<file path="src/rtl/fir_structs.sv">
// Shared types for the complex FIR filter and its input feeder.
// Samples are signed 1.23, coefficients signed 3.24, both as I/Q pairs.
package fir_structs;

    localparam int NUM_COEF  = 15;
    localparam int BUF_DEPTH = 2;

    typedef struct packed {
        logic signed [23:0] I;
        logic signed [23:0] Q;
    } Samp;

    typedef struct packed {
        logic signed [26:0] I;
        logic signed [26:0] Q;
    } Coef;

    typedef enum logic [2:0] {
        ST_IDLE,
        ST_DRAIN,
        ST_LOAD,
        ST_GAP,
        ST_STREAM
    } feed_state_e;

endpackage

</file>
<file path="src/rtl/firc_samp_buf.sv">
// Small sample FIFO between the upstream source and the firc PushIn port.
// Head is combinational from the read pointer; count is registered.
module firc_samp_buf
    import fir_structs::*;
#(
    parameter int DEPTH = 2
) (
    input  logic                       clk,
    input  logic                       rst,
    input  logic                       i_push,
    input  logic                       i_pop,
    input  Samp                        i_data,
    output Samp                        o_head,
    output logic [$clog2(DEPTH+1)-1:0] o_count
);

    localparam int CW = $clog2(DEPTH + 1);
    localparam int PW = (DEPTH > 1) ? $clog2(DEPTH) : 1;

    Samp           r_mem [DEPTH];
    logic [PW-1:0] r_wr;
    logic [PW-1:0] r_rd;
    logic [CW-1:0] r_count;

    function automatic logic [PW-1:0] f_inc(input logic [PW-1:0] p);
        return (p == PW'(DEPTH - 1)) ? '0 : p + PW'(1);
    endfunction

    always_ff @(posedge clk or posedge rst) begin
        if (rst) begin
            r_wr    <= '0;
            r_rd    <= '0;
            r_count <= '0;
            for (int i = 0; i < DEPTH; i++) r_mem[i] <= '0;
        end else begin
            if (i_push) begin
                r_mem[r_wr] <= i_data;
                r_wr        <= f_inc(r_wr);
            end
            if (i_pop) r_rd <= f_inc(r_rd);
            unique case ({i_push, i_pop})
                2'b10:   r_count <= r_count + CW'(1);
                2'b01:   r_count <= r_count - CW'(1);
                default: ;
            endcase
        end
    end

    assign o_head  = r_mem[r_rd];
    assign o_count = r_count;

endmodule

</file>
<file path="src/rtl/firc_feeder.sv">
// Drives firc: replays the shadow coefficient bank as a PushCoef burst,
// then streams buffered upstream samples onto PushIn under StopIn.
module firc_feeder #(
    parameter int NUM_COEF  = 15,
    parameter int BUF_DEPTH = 2
) (
    input  logic        Clk,
    input  logic        Reset,
    input  logic        CfgWe,
    input  logic [4:0]  CfgAddr,
    input  logic [26:0] CfgI,
    input  logic [26:0] CfgQ,
    input  logic        CfgLoad,
    input  logic        SrcValid,
    output logic        SrcReady,
    input  logic [23:0] SrcI,
    input  logic [23:0] SrcQ,
    output logic        PushIn,
    input  logic        StopIn,
    output logic [23:0] SampI,
    output logic [23:0] SampQ,
    output logic        PushCoef,
    output logic [4:0]  CoefAddr,
    output logic [26:0] CoefI,
    output logic [26:0] CoefQ,
    output logic        Busy,
    output logic        CoefDone
);

    import fir_structs::*;

    localparam int AW = $clog2(NUM_COEF + 1);
    localparam int SN = 1 << AW;
    localparam int CW = $clog2(BUF_DEPTH + 1);

    feed_state_e   r_state;
    feed_state_e   w_next;
    Coef           r_shadow [SN];
    logic [4:0]    r_cnt;
    logic          r_done;
    logic [CW-1:0] w_count;
    Samp           w_head;
    Samp           w_src;
    Coef           w_coef;
    logic          w_we;
    logic          w_push;
    logic          w_empty;
    logic          w_last;

    // Entry 0 is never written, so index 0 always reads back zero.
    assign w_we = CfgWe
               && (r_state == ST_IDLE || r_state == ST_STREAM)
               && (CfgAddr != 5'd0)
               && (CfgAddr <= 5'(NUM_COEF));

    assign w_coef  = r_shadow[r_cnt[AW-1:0]];
    assign w_last  = (r_cnt == 5'(NUM_COEF));
    assign w_empty = (w_count == '0);
    assign w_src   = {SrcI, SrcQ};
    assign w_push  = SrcValid & SrcReady;

    always_ff @(posedge Clk or posedge Reset) begin
        if (Reset) begin
            for (int i = 0; i < SN; i++) r_shadow[i] <= '0;
        end else if (w_we) begin
            r_shadow[CfgAddr[AW-1:0]] <= {CfgI, CfgQ};
        end
    end

    always_ff @(posedge Clk or posedge Reset) begin
        if (Reset) begin
            r_cnt  <= '0;
            r_done <= 1'b0;
        end else begin
            if (w_next == ST_LOAD)
                r_cnt <= (r_state == ST_LOAD) ? r_cnt + 5'd1 : 5'd1;
            else
                r_cnt <= '0;
            if (r_state == ST_GAP) r_done <= 1'b1;
        end
    end

    always_ff @(posedge Clk or posedge Reset) begin
        if (Reset) r_state <= ST_IDLE;
        else       r_state <= w_next;
    end

    always_comb begin
        w_next = r_state;
        unique case (r_state)
            ST_IDLE:   if (CfgLoad) w_next = ST_LOAD;
            ST_DRAIN:  if (w_empty) w_next = ST_LOAD;
            ST_LOAD:   if (w_last)  w_next = ST_GAP;
            ST_GAP:    w_next = ST_STREAM;
            ST_STREAM: if (CfgLoad) w_next = ST_DRAIN;
            default:   w_next = ST_IDLE;
        endcase
    end

    always_comb begin
        SrcReady = 1'b0;
        PushIn   = 1'b0;
        PushCoef = 1'b0;
        CoefAddr = '0;
        CoefI    = '0;
        CoefQ    = '0;
        Busy     = 1'b0;
        unique case (r_state)
            ST_DRAIN: begin
                Busy   = 1'b1;
                PushIn = !w_empty && !StopIn;
            end
            ST_LOAD: begin
                Busy     = 1'b1;
                PushCoef = 1'b1;
                CoefAddr = r_cnt;
                CoefI    = w_coef.I;
                CoefQ    = w_coef.Q;
            end
            ST_GAP: Busy = 1'b1;
            ST_STREAM: begin
                SrcReady = (w_count < CW'(BUF_DEPTH));
                PushIn   = !w_empty && !StopIn;
            end
            default: ;
        endcase
    end

    assign SampI    = w_empty ? '0 : w_head.I;
    assign SampQ    = w_empty ? '0 : w_head.Q;
    assign CoefDone = r_done | (r_state == ST_GAP);

    firc_samp_buf #(
        .DEPTH(BUF_DEPTH)
    ) u_buf (
        .clk    (Clk),
        .rst    (Reset),
        .i_push (w_push),
        .i_pop  (PushIn),
        .i_data (w_src),
        .o_head (w_head),
        .o_count(w_count)
    );

endmodule

</file>
<file path="config.mk">
export PLATFORM = ihp-sg13g2
export DESIGN_NAME = firc_feeder
export DESIGN_NICKNAME = d
export VERILOG_FILES = /design/src/rtl/fir_structs.sv /design/src/rtl/firc_samp_buf.sv /design/src/rtl/firc_feeder.sv
export SDC_FILE = /design/constraint.sdc
export NUM_CORES = 2
export LEC_CHECK = 0
export ABC_CLOCK_PERIOD_IN_PS = 25000
export CAP_MARGIN = 20
export CORE_ASPECT_RATIO = 0.75
export CORE_MARGIN = 20
export CORE_UTILIZATION = 50
export DETAILED_ROUTE_END_ITERATION = 7
export DONT_BUFFER_PORTS = 1
export HOLD_SLACK_MARGIN = 0.03
export PLACE_DENSITY = 0.68
export SLEW_MARGIN = 10
export SYNTH_ARGS = -nofsm -noshare
export SYNTH_HDL_FRONTEND = slang
export SYNTH_SLANG_ARGS = --single-unit
</file>
<file path="constraint.sdc">
create_clock -name Clk -period 25 [get_ports Clk]
set_clock_uncertainty 0.15 [all_clocks]
set_input_delay 2.5 -clock Clk [delete_from_list [all_inputs] [get_ports Clk]]
set_output_delay 2.5 -clock Clk [all_outputs]
set_load 0.005 [all_outputs]
</file>
==> out/summary.txt <==
WL per Instance: 47.3 um
Area Overhead vs Synth: 8.18%
Flop pwr share: 50.3%
Synth top area cells: dfrbpq_1, mux2_1, mux4_1
Top cell type by total area after synthesis: dfrbpq_1
FILL cells: 7224
P_leak: 4990 nW
Final setup TNS: 0 ps
Setup violators final: 0
DRT iter0 DRCs: 1108
Synthesized Nets: 3010
First-pass GRT wire length: 224000 um
Dpl cells: 2996
Register area share after synthesis: 57.5%
Arr. time, crit path: 3130 ps
Post-synth cell types: 35
ANT nets after route: 0
Design Area, Final: 84800 um^2
Largest net degree at the start of global routing: 17
Initial Utilization: 51.0%
DPL Wire Length: 109000 um
Most frequent cells in the layout: mux2_1, dfrbpq_1, buf_1
Hold crit path type: flop to flop
Fin. Hold Viols: 0
Ys Warns: 1
Share of cells above drive strength 1: 6.21%
DRC: 0
Post-synthesis register bit count: 919
CTS Buffer Depth: 4
Row cnt: 89
Startpoint types: flop
Setup CP Type: flop to output port
Cell count after synthesis: 2897
Slew Limit Headroom: 75.3%
GR Overflow Total: 0
Status: finished with violations
Failing checks: fanout limit
Tapcell count: 0
Maximum VDD drop: 0.927 mV
Max-fanout violation count: 1
Internal power: 3.82 mW
Final GP Congestion: 0.507
Psw: 926 uW
ANT cells: 0
Comb pwr share: 17.9%
CTS Hold Bufs: 0
CTS sink count: 919
CP required: 22350 ps
Core area: 154000 um^2
H-tree Lvls: 5
Max Transition Viols Final: 0
Die area: 190000 um^2
Clock Power Share: 31.7%
Clock-pin transition on the worst setup and hold timing paths: 20 ps
Vias: 24500
Vias/cell: 7.72
MaxCap Viol Count: 0
Num CTS Buffers: 164
Period utilisation layout: 23.1%
Die span in x: 497 um
Routed wire length on Metal4: 1560 um
Nets: 3275
Post-CTS Resized: 0
Synth top area share: 57.5%
CTS tree: built
Metal2 Wirelength: 75000 um
Placed Area: 76700 um^2
Critical Path Sink Type: output port
Tmin final: 5780 ps
Fmax achieved: 0.173 GHz
Drt first pass iters: 4
Die Y: 383 um
Clock root cell: buf_16
CP max FO: 8
RSZ-0062 raised after global routing: no
Clock latency on the worst-skew pair: 410 ps
Routed wire length: 150000 um
Setup Buffers After CTS: 0
Metal3 WL post-DR: 73500 um
Most common cell after layout, fill and taps aside: mux2_1
Vias in the first global route: 27300
PwrDens: 56.1 nW/um^2
Slew @ Worst Pin: 619 ps
Initial antenna violation count: 0
Non-Filler Instances: 3174
Port Buffers: 0
Area of the mapped netlist: 78300 um^2
Total power: 4.75 mW
Total GRT Usage: 9.98%
Syn_area_per_cell: 27.0 um^2
I/O Pins: 225
Switching power share of the total: 19.5%
## Yosys cell counts, drive strengths merged
library cell	count
nand3b	2
mux2	975
a21oi	105
or2	5
dfrbpq	919
and4	2
nand2	70
a21o	1
buf	326
and2	5
nand3	5
nor3	2
inv	12
xnor2	4
a221oi	39
o21ai	60
nand4	5
and3	3
nor2	75
nand2b	58
mux4	160
a22oi	56
nor2b	7
xor2	1
## area by class of cell
cell class	instances	area, um^2	area share [%]
Clock inverter	1	5.44	0.00642
Clock buffer	177	8030	9.47
Multi-Input combinational cell	1640	28600	33.7
Sequential cell	919	45000	53.1
Timing Repair Buffer	425	3080	3.64
Inverter	12	67.1	0.0792
## through the flow
| stage | util, % | setup slack (ps) | hold WS (ps) |
|---|---|---|---|
| after CTS | 55.2 | 19100 | 137 |
| final | 55.2 | 19220 | 133 |
| after floorplan | - | 6750 | 111 |
| after global routing | 55.2 | 18910 | 156 |
| after global placement | 50.0 | 19430 | 126 |
| after detailed placement | 50.0 | 19420 | 126 |
## worst max-delay path: stages, from the launching register on
cell      delay (ps)
dfrbpq_1         200
buf_1            250
buf_1            220
buf_1            250
buf_1            220
buf_1            240
buf_1            280
buf_1            250
buf_1            270
mux4_1           300
a21oi_1           90
o21ai_1          150
## flip-flops by register name (all words and copies together) (netlist names)
name           cells
u_buf.r_wr         1
r_shadow         810
r_cnt              5
u_buf.o_count      2
r_done             1
u_buf.r_mem       96
u_buf.r_rd         1
r_state            3
## path summary, 6_finish.rpt
check | startpoint | end | slack, ps | cells after the start
setup reg to reg | r_state[1]$_DFF_PP0_ | r_shadow[144]$_DFFE_PP0P_ | 21960 | 9
setup / recovery | r_cnt[0]$_DFF_PP0_ | CoefQ[24] | 19220 | 11
max in group asynchronous | Reset | r_shadow[148]$_DFFE_PP0P_ | 20260 | 10
hold reg to reg | r_done$_DFFE_PP0P_ | r_done$_DFFE_PP0P_ | 130 | 1
hold / removal | r_done$_DFFE_PP0P_ | r_done$_DFFE_PP0P_ | 130 | 1
min in group asynchronous | Reset | u_buf.r_mem[21]$_DFFE_PP0P_ | 2200 | 1
## power by group through the flow
| stage | sequential (mW) | clock (mW) | combinational (mW) |
|---|---|---|---|
| finish | 2.39 | 1.51 | 0.852 |
| global route | 2.41 | 1.56 | 0.910 |
| CTS | 2.39 | 1.51 | 0.858 |
| detailed placement | 2.41 | 0 | 0.854 |
| global placement | 2.40 | 0 | 0.846 |
| floorplan | 2.48 | 0 | 0.688 |
## cell families after synthesis
| family | count (synthesis) | share of synthesized area, % |
|---|---|---|
| buffers and inverters | 338 | 6.09 |
| multiplexers | 1135 | 30.4 |
| flip-flops | 919 | 57.5 |
| XOR/XNOR | 5 | 0.0926 |
| AO/OA/AOI/OAI | 261 | 3.42 |
| AND/OR/NAND/NOR | 239 | 2.56 |
## routing by layer
metal	track usage (%)	share of wire, %	vias up
Metal1	-	-	12000
Metal2	22.7	50	12300
Metal3	17.6	49	246
Metal4	0.0152	1.0	2
Metal5	0	0.00067	-
No activity file was read; power rests on OpenSTA's default activity.
